$ cat config.mk
export PLATFORM = asap7
export DESIGN_NAME = td4_io_port
export DESIGN_NICKNAME = d
export VERILOG_FILES = /design/src/rtl/td4_io_pkg.sv /design/src/rtl/td4_io_fifo.sv /design/src/rtl/td4_io_port.sv
export SDC_FILE = /design/constraint.sdc
export NUM_CORES = 1
export LEC_CHECK = 0
export BUFFER_PORTS_ARGS = -buffer_cell BUFx2_ASAP7_75t_R
export CAP_MARGIN = 30
export CORE_ASPECT_RATIO = 1.25
export CORE_MARGIN = 3
export CORE_UTILIZATION = 60
export CORNER = TC
export CTS_CLUSTER_DIAMETER = 5
export DETAILED_ROUTE_END_ITERATION = 8
export PLACE_DENSITY = 0.93
export SLEW_MARGIN = 5
export SYNTH_ARGS = -nofsm -noshare
export SYNTH_HDL_FRONTEND = slang
export SYNTH_HIERARCHICAL = 1
export SYNTH_MINIMUM_KEEP_SIZE = 0
export SYNTH_SLANG_ARGS = --single-unit
export TNS_END_PERCENT = 5
$ cat constraint.sdc
# times in ps, capacitances in fF
create_clock -name clk -period 972 [get_ports clk]
set_input_delay 145.8 -clock clk [delete_from_list [all_inputs] [get_ports clk]]
set_output_delay 145.8 -clock clk [all_outputs]
set_load 2 [all_outputs]
$ cat src/rtl/td4_io_pkg.sv
// Shared types and defaults for the TD4 I/O port peripheral.
// TD4_IO_TIMESTAMP_EN adds a timestamp field to each capture entry.
package td4_io_pkg;

    localparam int DEPTH_DEF = 8;
    localparam int TS_W_DEF  = 16;

    typedef logic [3:0] nibble_t;

    typedef struct packed {
        nibble_t data;
`ifdef TD4_IO_TIMESTAMP_EN
        logic [TS_W_DEF-1:0] ts;
`endif
    } cap_entry_t;

endpackage

$ cat src/rtl/td4_io_fifo.sv
// Synchronous circular-buffer FIFO of cap_entry_t with flush and occupancy count.
// DEPTH must be a power of two so the pointers wrap naturally.
module td4_io_fifo
    import td4_io_pkg::*;
#(
    parameter int DEPTH = DEPTH_DEF
) (
    input  logic                     clk,
    input  logic                     rst_b,
    input  logic                     push,
    input  cap_entry_t               wdata,
    input  logic                     pop,
    input  logic                     clr,
    output cap_entry_t               rdata,
    output logic                     full,
    output logic                     empty,
    output logic [$clog2(DEPTH):0]   count
);

    localparam int AW = $clog2(DEPTH);

    cap_entry_t      mem [DEPTH];
    logic [AW-1:0]   wr_ptr;
    logic [AW-1:0]   rd_ptr;
    logic            do_push;
    logic            do_pop;

    assign full    = (count == (AW+1)'(DEPTH));
    assign empty   = (count == '0);
    assign do_pop  = pop && !empty;
    // A full FIFO still accepts a push when the head leaves in the same cycle.
    assign do_push = push && (!full || do_pop);
    assign rdata   = mem[rd_ptr];

    always_ff @(posedge clk or negedge rst_b) begin
        if (!rst_b) begin
            wr_ptr <= '0;
            rd_ptr <= '0;
            count  <= '0;
        end else if (clr) begin
            wr_ptr <= '0;
            rd_ptr <= '0;
            count  <= '0;
        end else begin
            if (do_push) wr_ptr <= wr_ptr + 1'b1;
            if (do_pop)  rd_ptr <= rd_ptr + 1'b1;
            count <= count + (AW+1)'(do_push) - (AW+1)'(do_pop);
        end
    end

    always_ff @(posedge clk) begin
        if (do_push && !clr) mem[wr_ptr] <= wdata;
    end

endmodule

$ cat src/rtl/td4_io_port.sv
// TD4 I/O peripheral: host-written input register and change-capture FIFO on td4_out.
// TD4_IO_TIMESTAMP_EN adds a free-running cycle counter and the cap_ts port.
module td4_io_port
    import td4_io_pkg::*;
#(
    parameter int DEPTH = DEPTH_DEF,
    parameter int TS_W  = TS_W_DEF
) (
    input  logic                     clk,
    input  logic                     rst_b,
    input  logic [3:0]               td4_out,
    output logic [3:0]               td4_in,
    input  logic                     wr_en,
    input  logic [3:0]               wr_data,
    output logic                     cap_valid,
    input  logic                     cap_ready,
    output logic [3:0]               cap_data,
`ifdef TD4_IO_TIMESTAMP_EN
    output logic [TS_W-1:0]          cap_ts,
`endif
    output logic [$clog2(DEPTH):0]   count,
    output logic                     overflow,
    input  logic                     clr
);

    nibble_t     out_q;
    nibble_t     last_q;
    logic        push_req;
    logic        pop;
    logic        full;
    logic        empty;
    cap_entry_t  push_entry;
    cap_entry_t  head;

    assign push_req  = (out_q != last_q);
    assign cap_valid = !empty;
    assign pop       = cap_valid && cap_ready;
    // Gate the head so a drained or flushed FIFO shows zero instead of stale data.
    assign cap_data  = cap_valid ? head.data : '0;

    always_ff @(posedge clk or negedge rst_b) begin
        if (!rst_b) begin
            td4_in   <= '0;
            out_q    <= '0;
            last_q   <= '0;
            overflow <= 1'b0;
        end else begin
            if (wr_en) td4_in <= wr_data;
            out_q  <= td4_out;
            last_q <= out_q;
            if (clr)
                overflow <= 1'b0;
            else if (push_req && full && !pop)
                overflow <= 1'b1;
        end
    end

`ifdef TD4_IO_TIMESTAMP_EN
    logic [TS_W-1:0] ts_cnt;
    logic [TS_W-1:0] ts_q;

    // ts_q follows out_q so each entry carries the cycle its value was sampled.
    always_ff @(posedge clk or negedge rst_b) begin
        if (!rst_b) begin
            ts_cnt <= '0;
            ts_q   <= '0;
        end else begin
            ts_cnt <= ts_cnt + 1'b1;
            ts_q   <= ts_cnt;
        end
    end

    assign cap_ts = cap_valid ? TS_W'(head.ts) : '0;
`endif

    always_comb begin
        push_entry      = '0;
        push_entry.data = out_q;
`ifdef TD4_IO_TIMESTAMP_EN
        push_entry.ts   = TS_W_DEF'(ts_q);
`endif
    end

    td4_io_fifo #(.DEPTH(DEPTH)) u_fifo (
        .clk   (clk),
        .rst_b (rst_b),
        .push  (push_req),
        .wdata (push_entry),
        .pop   (pop),
        .clr   (clr),
        .rdata (head),
        .full  (full),
        .empty (empty),
        .count (count)
    );

endmodule

==> impl_metrics.yaml, run 1 <==
timing:
  setup_tns_ps: 0
  period_needed_ps: 544
  worstMarginPinSlew_ps: 270
  timing.hold.ws_ps: 66.1
  setup_viol: 0
  clock-skew-final_ps: 7.20
  fmax_mhz: 1840
  finalHoldViolCount: 0
  period_share_pct: 55.9
  drv_slew: 0
  rsz0062_at_grt: "false"
  relSlewSlack_pct: 15.5
detailed_routing:
  drtAntennaViolNets: 0
  dr_wl_m3_um: 379
  drc: 0
  drt_wl_total_um: 747
  wl_m2_um: 243
  drt_iter0_drc: 72
  dr_wl_m4_um: 100
  wire_per_inst_um: 1.77
  firstDrtPassIters: 4
  vias: 2734
  vias_per_cell: 6.48
synth:
  avgSynthCellArea_um2: 0.133
  ys_top_cells_by_area: "DFFHQNx1 (22%), DFFASRHQNx1 (21%), INVx1 (5.2%)"
  synth_area_um2: 42.1
  yosysWarningCount: 33
  async_reset_ff_share_pct: 41.8
  synth_top_cell_by_area: "DFFHQNx1"
  ys_types: 40
  synth_top_area_share_pct: 22.2
  synth_cells: 317
  ys.flop_type: "DFFHQNx1"
  seq_area_frac_synth_pct: 42.9
  synth-seq-cells: 55
  synth_most_common_cell: "INVx1"
  synth_common_cells: "INVx1 (50), DFFHQNx1 (32), DFFASRHQNx1 (23)"
power:
  p_leak_nw: 34.2
  combPwrFrac_pct: 44.5
  seq_power_share_pct: 44.2
  ir_drop_uv: 1390
  p_switching_w: 0.0000983
  clkPwrFrac_pct: 11.4
  swShare_pct: 35.9
  p_per_area_nw_per_um2: 5970
  p_int_w: 0.000176
clocking:
  root_buffer: "BUFx2"
  cts.path.max_buffers: 2
  clkSinkCount: 55
  cts_tree: "done"
  post-cts-setup-buffer-count: 0
  clock_latency_ps: 61
  cts_made_buffers: 5
  ctsHtreeMaxLevel: 2
  cts.clk_slew.worst_paths_ps: 48
  hold_buffers: 0
  cts-resized-gates: 0
grt:
  track_usage_pct: 4.40
  grt_max_degree: 35
  grt-ovfl-total: 0
  first_global_vias: 2555
  grt_pass1_wl_mm: 1.18
finish:
  area_growth_pct: 8.93
  num-fill-cells: 331
  fin_nets: 369
  fin_cells: 422
  diodes: 0
  drive_gt1_share_pct: 33.1
floorplan:
  io_pins: 27
  fp.coreArea_um2: 66.4
  initial_core_util_pct: 63.4
  die_area_um2: 207
  die_x_um: 13.5
  rows: 33
  die_h_um: 15.4
worst_setup_path:
  cp.arrival_ps: 398
  worst-r2r-cell-count: 6
  critPathKind: "reg -> out"
  critPathMaxFanout: 34
  cp.required_ps: 826
  critPathCaptureType: "output port"
  startpoint_type: "register"
place:
  io_buffers: 26
  gp_congestion: 0.576
  place_inst: 414
  place_hpwl_um: 587
worst_hold_path:
  min_path_cells: 2
  hp-class: "reg -> reg"
outcome:
  outcome: "finished clean"
job:
  drv_cap: 0
-- final cells by class --
type	instances	area, µm²	share of cell area (%)
flip-flops and latches	55	18.1	39.3
repair buffers	26	1.90	4.13
well taps	66	1.92	4.19
multi-input cells	191	19.9	43.3
clock buffers	6	0.539	1.18
tie cells	23	1.01	2.19
clock inverters	2	0.175	0.381
inverters	53	2.42	5.27
-- critical path, cell delays in order (launching register included) --
cell	delay, ps
DFFASRHQNx1	181
NOR2x1	40
AO21x1	29
AO21x1	21
OA21x2	23
AND2x2	18
BUFx2	21
-- power groups by stage --
stage	registers (W)	clock network, W	logic (W)
4_1_cts	0.000121	0.0000314	0.000122
5_1_grt	0.000123	0.0000331	0.000128
2_1_floorplan	0.000116	0	0.000117
6_report	0.000121	0.0000312	0.000122
3_5_place_dp	0.000124	0	0.000122
3_3_place_gp	0.000123	0	0.000120
-- layer usage --
layer  global-route usage (%)  vias up  share of wire (%)
M6                          0        0                  0
M3                       9.15      160                 51
M5                       1.51        0                3.1
M1                          -     1101                  -
M7                          0        -                  0
M4                       2.59       15                 13
M2                       8.15     1458                 33
-- final timing paths --
check | from | to | slack [ps]
max in group asynchronous | rst_b | u_fifo/rd_ptr[1]$_DFFE_PN0P_ | 853
worst max register to register | u_fifo/count[2]$_DFF_PN0_ | u_fifo/mem[1][3]$_DFFE_PP_ | 510
worst min register to register | u_fifo/mem[7][2]$_DFFE_PP_ | u_fifo/mem[7][2]$_DFFE_PP_ | 66
worst max-delay path | u_fifo/rd_ptr[1]$_DFFE_PN0P_ | cap_data[3] | 428
min in group asynchronous | rst_b | td4_in[2]$_DFFE_PN0P_ | 89
worst min-delay path | u_fifo/mem[7][2]$_DFFE_PP_ | u_fifo/mem[7][2]$_DFFE_PP_ | 66
-- state kept, by name, indices dropped and copies added, names as in the netlist --
signal         cells
u_fifo/mem        32
last_q             4
out_q              4
td4_in             4
u_fifo/count       4
u_fifo/rd_ptr      3
u_fifo/wr_ptr      3
overflow           1
-- layout by cell type, fill, tap and decap left out, drive strengths merged, types with 5 or more instances in the layout --
master / count
XOR2: 5
TIEHI: 23
AND4: 5
OR4: 5
DFFASRHQN: 23
AOI21: 5
AO21: 34
AND2: 11
NAND2: 20
AND3: 21
OA21: 20
INV: 55
DFFHQN: 32
OA211: 14
BUF: 32
OR3: 18
NOR2: 15
-- stage by stage --
step	setup slack, ps	power [W]	util (%)	cell area, µm²
after floorplan	572	0.000232	-	43.0
after global placement	509	0.000243	68.0	45.2
after detailed placement	503	0.000246	68.0	45.2
after CTS	429	0.000274	69.1	45.9
after global routing	413	0.000284	69.1	45.9
final	428	0.000274	69.1	45.9
-- logic make-up (layout without fill, tap and decap cells) --
| kind of cell | count (synthesis) | after routing | synth area share, % |
|---|---|---|---|
| buffers and inverters | 69 | 87 | 9.76 |
| DFF | 55 | 55 | 42.9 |
| and+or+nand+nor | 103 | 103 | 23.4 |
| xor gates and xnor gates | 8 | 8 | 3.15 |
| adders and majority gates | 1 | 1 | 0.485 |
| AOI/OAI and AO/OA | 79 | 79 | 20.1 |
| other | 2 | 23 | 0.208 |
Power figures use the tool's default switching activity.
==> inputs of run 2 (changes only) <==
--- a/config.mk
+++ b/config.mk
@@ -5,15 +5,16 @@
 export SDC_FILE = /design/constraint.sdc
 export NUM_CORES = 1
 export LEC_CHECK = 0
+export ABC_AREA = 1
 export BUFFER_PORTS_ARGS = -buffer_cell BUFx2_ASAP7_75t_R
 export CAP_MARGIN = 30
 export CORE_ASPECT_RATIO = 1.25
 export CORE_MARGIN = 3
-export CORE_UTILIZATION = 60
+export CORE_UTILIZATION = 53
 export CORNER = TC
 export CTS_CLUSTER_DIAMETER = 5
 export DETAILED_ROUTE_END_ITERATION = 8
-export PLACE_DENSITY = 0.93
+export PLACE_DENSITY = 0.88
 export SLEW_MARGIN = 5
 export SYNTH_ARGS = -nofsm -noshare
 export SYNTH_HDL_FRONTEND = slang
==> constraint.sdc (replaced) <==
# times in ps, capacitances in fF
create_clock -name clk -period 493 [get_ports clk]
set_input_delay 73.95 -clock clk [delete_from_list [all_inputs] [get_ports clk]]
set_output_delay 73.95 -clock clk [all_outputs]
set_load 2 [all_outputs]
==> run 2 against run 1 <==
Via count fell by 13%. Final cell count shrank 6.6%. Utilization down 6.7 points. Area after synthesis fell by 7.5%. Sequential cell count stayed put. Synthesized cell count is 11% lower. Final area decreased by 4.9%. Total power increased by 90%. Non-clock buffer count up 1. Critical path type unchanged. Highest routed layer unchanged.
==> impl_metrics.yaml, run 2 <==
outcome:
  outcome: "finished clean"
worst_setup_path:
  critPathMaxFanout: 10
  critPathCaptureType: "output port"
  startpoint_type: "register"
  critPathKind: "reg -> out"
  cp.arrival_ps: 348
  cp.required_ps: 419
clocking:
  cts-resized-gates: 0
  cts_tree: "done"
  clock_latency_ps: 58
  cts.clk_slew.worst_paths_ps: 48
  clkSinkCount: 55
  hold_buffers: 0
  ctsHtreeMaxLevel: 2
  cts_made_buffers: 5
  cts.path.max_buffers: 2
  post-cts-setup-buffer-count: 0
  root_buffer: "BUFx2"
grt:
  m3_usage_pct: 8.24
  use_m4_pct: 0.756
  track_usage_pct: 3.85
  grt-ovfl-total: 0
  grt-busiest-layer: "M3"
  use_m2_pct: 7.50
  first_global_vias: 2237
  grt_pass1_wl_mm: 1.08
  grt_max_degree: 24
synth:
  synth_common_cells: "AO21x1 (46), NAND2x1 (44), DFFHQNx1 (32), OA21x2 (32), INVx1 (24)"
  seq_area_frac_synth_pct: 46.3
  synth_cells: 281
  yosysWarningCount: 33
  synth_area_um2: 39.0
  synth_most_common_cell: "AO21x1"
  ys.flop_type: "DFFHQNx1"
  synth_top_area_share_pct: 23.9
  ys_top_cells_by_area: "DFFHQNx1 (24%), DFFASRHQNx1 (22%), AO21x1 (10%)"
  ys_types: 28
  synth-seq-cells: 55
  synth_top_cell_by_area: "DFFHQNx1"
  async_reset_ff_share_pct: 41.8
  avgSynthCellArea_um2: 0.139
floorplan:
  initial_core_util_pct: 55.8
  fp.coreArea_um2: 69.9
  die_x_um: 13.7
  io_pins: 27
  die_h_um: 15.6
  die_area_um2: 213
  rows: 34
detailed_routing:
  drtAntennaViolNets: 0
  firstDrtPassIters: 3
  drc: 0
  drt_wl_total_um: 659
  vias: 2380
  wire_per_inst_um: 1.67
  drt_iter0_drc: 42
  vias_per_cell: 6.04
finish:
  fin_nets: 339
  layout_common_cells: "AO21x1 (46), NAND2x1 (44), OA21x2 (32), BUFx2 (32), DFFHQNx1 (32)"
  drive_gt1_share_pct: 30.7
  final_common_cell: "AO21x1"
  largest_reg_flops: 32
  area_growth_pct: 12.0
  diodes: 0
  regMostFlops: "u_fifo/mem"
  num-fill-cells: 365
timing:
  setup_viol: 0
  setup_tns_ps: 0
  finalHoldViolCount: 0
  period_share_pct: 85.5
  worstMarginPinSlew_ps: 111
  relSlewSlack_pct: 65.3
  clock-skew-final_ps: 7.11
  drv_slew: 0
  rsz0062_at_grt: "false"
  fmax_mhz: 2370
  period_needed_ps: 422
  setup_slack_ps: 71.3
power:
  p_per_area_nw_per_um2: 11900
  swShare_pct: 36.5
  clkPwrFrac_pct: 12.3
  seq_power_share_pct: 41.6
  combPwrFrac_pct: 46.1
  p_switching_w: 0.000190
  ir_drop_uv: 2920
  p_leak_nw: 32.7
  p_int_w: 0.000331
place:
  dpl_worst_slack_ps: 131
  io_buffers: 26
  gp_congestion: 0.551
  place_hpwl_um: 518
job:
  drv_cap: 0
worst_hold_path:
  hp-class: "in -> reg"
run 2: area by class of cell:
type	instances	area [µm²]	share of cell area, %
multi-input combinational	185	18.6	42.5
sequential	55	18.1	41.3
timing repair buffer	27	1.98	4.54
tap	68	1.98	4.54
inverter	28	1.31	3.01
tie	23	1.01	2.30
clock buffer	8	0.758	1.74
run 2: worst max-delay path: stages (launching register included):
cell         delay (ps)
DFFASRHQNx1          99
INVx1                54
AO21x1               34
AO21x1               23
AO21x1               24
NAND2x1              13
AND2x2               20
BUFx2                21
run 2: cell families after synthesis:
logic type	Yosys count	synth area share [%]
fa+ha+maj	1	0.524
xor+xnor	6	2.62
buf+inv	39	5.84
compound gates	92	22.9
other cells	2	0.224
simple gates	86	21.6
flops	55	46.3
run 2: layer usage:
layer  wire length, µm  part of all wire (%)
M7                   0                     0
M6                   0                     0
M2                 224                    34
M4                  37                   5.6
M5                  44                   6.7
M3                 353                    54
run 2: path summary, 6_finish.rpt:
check                                             start                         end  slack (ps)  depth (start not counted)
max in group asynchronous                         rst_b         last_q[0]$_DFF_PN0_         443                          1
min reg2reg                  u_fifo/mem[0][0]$_DFFE_PP_  u_fifo/mem[0][0]$_DFFE_PP_          51                          1
max                        u_fifo/rd_ptr[0]$_DFFE_PN0P_                 cap_data[2]          71                          7
max reg2reg                   u_fifo/count[2]$_DFF_PN0_  u_fifo/mem[2][3]$_DFFE_PP_         121                          9
min in group asynchronous                         rst_b       td4_in[3]$_DFFE_PN0P_          19                          1
min                                          td4_out[2]          out_q[2]$_DFF_PN0_           9                          1
run 2: per-stage QoR:
| step | instance area, µm² | util, % | instances | hold WS [ps] | total power [W] |
|---|---|---|---|---|---|
| after detailed placement | 42.9 | 61.4 | 386 | 52.1 | 0.000463 |
| after CTS | 43.7 | 62.5 | 394 | 7.34 | 0.000523 |
| after global routing | 43.7 | 62.5 | 394 | 4.31 | 0.000540 |
| after global placement | 42.9 | 61.4 | 386 | 52.1 | 0.000460 |
| final | 43.7 | 62.5 | 394 | 8.85 | 0.000520 |
| after floorplan | 39.9 | - | 302 | 50.2 | 0.000428 |
run 2: power groups by stage:
stage,clock network (W),registers [W],logic [W]
finish,0.0000639,0.000216,0.000240
global route,0.0000676,0.000219,0.000253
CTS,0.0000643,0.000216,0.000242
detailed placement,0,0.000222,0.000241
global placement,0,0.000222,0.000238
floorplan,0,0.000214,0.000215
==> inputs of run 3 (changes only) <==
==> config.mk (replaced) <==
export PLATFORM = asap7
export DESIGN_NAME = td4_io_port
export DESIGN_NICKNAME = d
export VERILOG_FILES = /design/src/rtl/td4_io_pkg.sv /design/src/rtl/td4_io_fifo.sv /design/src/rtl/td4_io_port.sv
export SDC_FILE = /design/constraint.sdc
export NUM_CORES = 1
export LEC_CHECK = 0
export BUFFER_PORTS_ARGS = -buffer_cell BUFx2_ASAP7_75t_R
export CAP_MARGIN = 30
export CORE_ASPECT_RATIO = 1.25
export CORE_MARGIN = 3
export CORE_UTILIZATION = 54
export CORNER = TC
export CTS_CLUSTER_DIAMETER = 5
export DETAILED_ROUTE_END_ITERATION = 8
export PLACE_DENSITY = 0.89
export SLEW_MARGIN = 5
export SYNTH_ARGS = -nofsm -noshare
export SYNTH_HDL_FRONTEND = slang
export SYNTH_SLANG_ARGS = --single-unit
export TNS_END_PERCENT = 5
==> run 3 against run 2 <==
Non-clock buffer count did not move. Final area rose by 0.57%. Total power is 21% lower. Final cell count grew 1.3%. Setup slack better by 31 ps. Register-to-register slack better by 13 ps. Clock skew about the same. Worst hold slack got worse by 1.0 ps. Area after synthesis rose by 2.9%. Via count up 9.4%. Critical path depth is 2 lower. Clock-buffer cell count fell by 2. Critical path type unchanged. Critical endpoint is now cap_data[0].
==> impl_metrics.yaml, run 3 <==
detailed_routing:
  wire_per_inst_um: 1.82
  firstDrtPassIters: 2
  drt_iter0_drc: 58
  drt_wl_total_um: 725
  drtAntennaViolNets: 0
  drc: 0
  vias: 2603
  vias_per_cell: 6.52
clocking:
  root_buffer: "BUFx2"
  hold_buffers: 0
  post-cts-setup-buffer-count: 0
  clkSinkCount: 55
  cts_made_buffers: 5
  cts.path.max_buffers: 2
  cts.clk_slew.worst_paths_ps: 47
  clock_latency_ps: 59
  cts-resized-gates: 0
  ctsHtreeMaxLevel: 2
  cts_tree: "done"
outcome:
  outcome: "finished clean"
finish:
  diodes: 0
  fin_util_pct: 62.4
  layout_common_cells: "INVx1 (43), BUFx2 (32), DFFHQNx1 (32)"
  regMostFlops: "u_fifo.mem"
  final_common_cell: "INVx1"
  largest_reg_flops: 32
  area_growth_pct: 9.45
  drive_gt1_share_pct: 24.8
  fin_nets: 344
timing:
  period_share_pct: 79.3
  clock-skew-final_ps: 7.14
  fmax_mhz: 2560
  drv_slew: 0
  finalHoldViolCount: 0
  worstMarginPinSlew_ps: 152
  relSlewSlack_pct: 52.5
  setup_tns_ps: 0
  setup_viol: 0
  rsz0062_at_grt: "false"
  period_needed_ps: 391
synth:
  async_reset_ff_share_pct: 41.8
  synth_cells: 292
  ys_types: 33
  yosysWarningCount: 1
  ys_top_cells_by_area: "DFFHQNx1 (23%), DFFASRHQNx1 (22%), AOI21x1 (7.0%)"
  seq_area_frac_synth_pct: 45.0
  synth_most_common_cell: "INVx1"
  ys.flop_type: "DFFHQNx1"
  synth-seq-cells: 55
  avgSynthCellArea_um2: 0.137
  synth_common_cells: "INVx1 (42), DFFHQNx1 (32), AOI21x1 (24)"
  synth_top_cell_by_area: "DFFHQNx1"
  synth_area_um2: 40.1
  synth_top_area_share_pct: 23.3
worst_hold_path:
  min_path_cells: 1
  hold_start: "td4_out[1]"
  min_to: "out_q[1]$_DFF_PN0_"
  hp-class: "in -> reg"
floorplan:
  die_h_um: 15.6
  io_pins: 27
  fp.coreArea_um2: 70.4
  initial_core_util_pct: 57.0
  die_area_um2: 214
  rows: 34
  die_x_um: 13.7
worst_setup_path:
  startpoint_type: "register"
  worst-r2r-cell-count: 7
  cp-startpoint: "u_fifo.rd_ptr[1]$_DFFE_PN0P_"
  cp.arrival_ps: 317
  cp.required_ps: 419
  r2r_end: "u_fifo.count[2]$_DFF_PN0_"
  critPathKind: "reg -> out"
  critPathCaptureType: "output port"
  rr_startpoint: "out_q[3]$_DFF_PN0_"
  critPathMaxFanout: 11
  rrSetupSlack_ps: 135
grt:
  track_usage_pct: 4.10
  first_global_vias: 2413
  grt_max_degree: 35
  grt_pass1_wl_mm: 1.17
  grt-ovfl-total: 0
place:
  place_hpwl_um: 594
  gp_congestion: 0.531
  io_buffers: 26
power:
  p_int_w: 0.000269
  swShare_pct: 34.5
  p_per_area_nw_per_um2: 9360
  p_leak_nw: 31.6
  seq_power_share_pct: 51.1
  clkPwrFrac_pct: 12.7
  combPwrFrac_pct: 36.3
  p_switching_w: 0.000142
  ir_drop_uv: 2120
job:
  drv_cap: 0
==> run 3: cells by family after synthesis <==
| family | Yosys count | synth area share (%) |
|---|---|---|
| buffers and inverters | 60 | 8.80 |
| AO/OA/AOI/OAI | 64 | 17.5 |
| XOR/XNOR | 9 | 3.74 |
| AND/OR/NAND/NOR | 102 | 24.3 |
| adder cells (fa/ha/maj) | 1 | 0.509 |
| flip-flops | 55 | 45.0 |
| other | 1 | 0.109 |
==> run 3: worst max-delay path, cell delays in order, from the launching register on <==
cell         delay [ps]
DFFASRHQNx1          96
INVx1                40
OA211x2              51
OR3x1                31
AND3x1               17
BUFx2                21
==> run 3: per-stage QoR <==
stage | area [µm²] | worst slack, ps | power [W] | hold WS (ps) | instances
5_1_grt | 43.9 | 89.0 | 0.000427 | 1.23 | 399
4_1_cts | 43.9 | 101 | 0.000413 | 5.98 | 399
6_report | 43.9 | 102 | 0.000411 | 7.82 | 399
3_5_place_dp | 43.3 | 147 | 0.000366 | 53.9 | 391
2_1_floorplan | 41.1 | 173 | 0.000339 | 51.5 | 314
3_3_place_gp | 43.3 | 156 | 0.000362 | 53.6 | 391
==> run 3: per-layer routing <==
metal	global-route usage, %	wire (µm)
M7	0	0
M6	0	0
M5	1.78	31
M4	1.50	76
M3	8.73	378
M2	7.84	239
==> run 3: worst max path at each step <==
stage,end,slack (ps)
6_report,cap_data[0],102
5_1_grt,cap_data[1],89
3_3_place_gp,u_fifo.count[2]$_DFF_PN0_,156
4_1_cts,cap_data[1],101
3_5_place_dp,u_fifo.count[2]$_DFF_PN0_,147
2_1_floorplan,u_fifo.count[2]$_DFF_PN0_,173
==> run 3: layout make-up <==
cell class | count | area (µm²)
flip-flops and latches | 55 | 18.1
inverters | 42 | 1.84
fillers | 349 | 26.5
tie cells | 23 | 1.01
multi-input cells | 176 | 18.5
clock inverters | 2 | 0.117
clock buffers | 6 | 0.437
repair buffers | 27 | 1.98
well taps | 68 | 1.98
==> run 3: power by group through the flow <==
| stage | Clock [W] | Combinational (W) | Sequential [W] |
|---|---|---|---|
| 6_report | 0.0000521 | 0.000149 | 0.000210 |
| 5_1_grt | 0.0000568 | 0.000158 | 0.000213 |
| 4_1_cts | 0.0000529 | 0.000150 | 0.000210 |
| 3_5_place_dp | 0 | 0.000150 | 0.000216 |
| 3_3_place_gp | 0 | 0.000147 | 0.000215 |
| 2_1_floorplan | 0 | 0.000132 | 0.000207 |
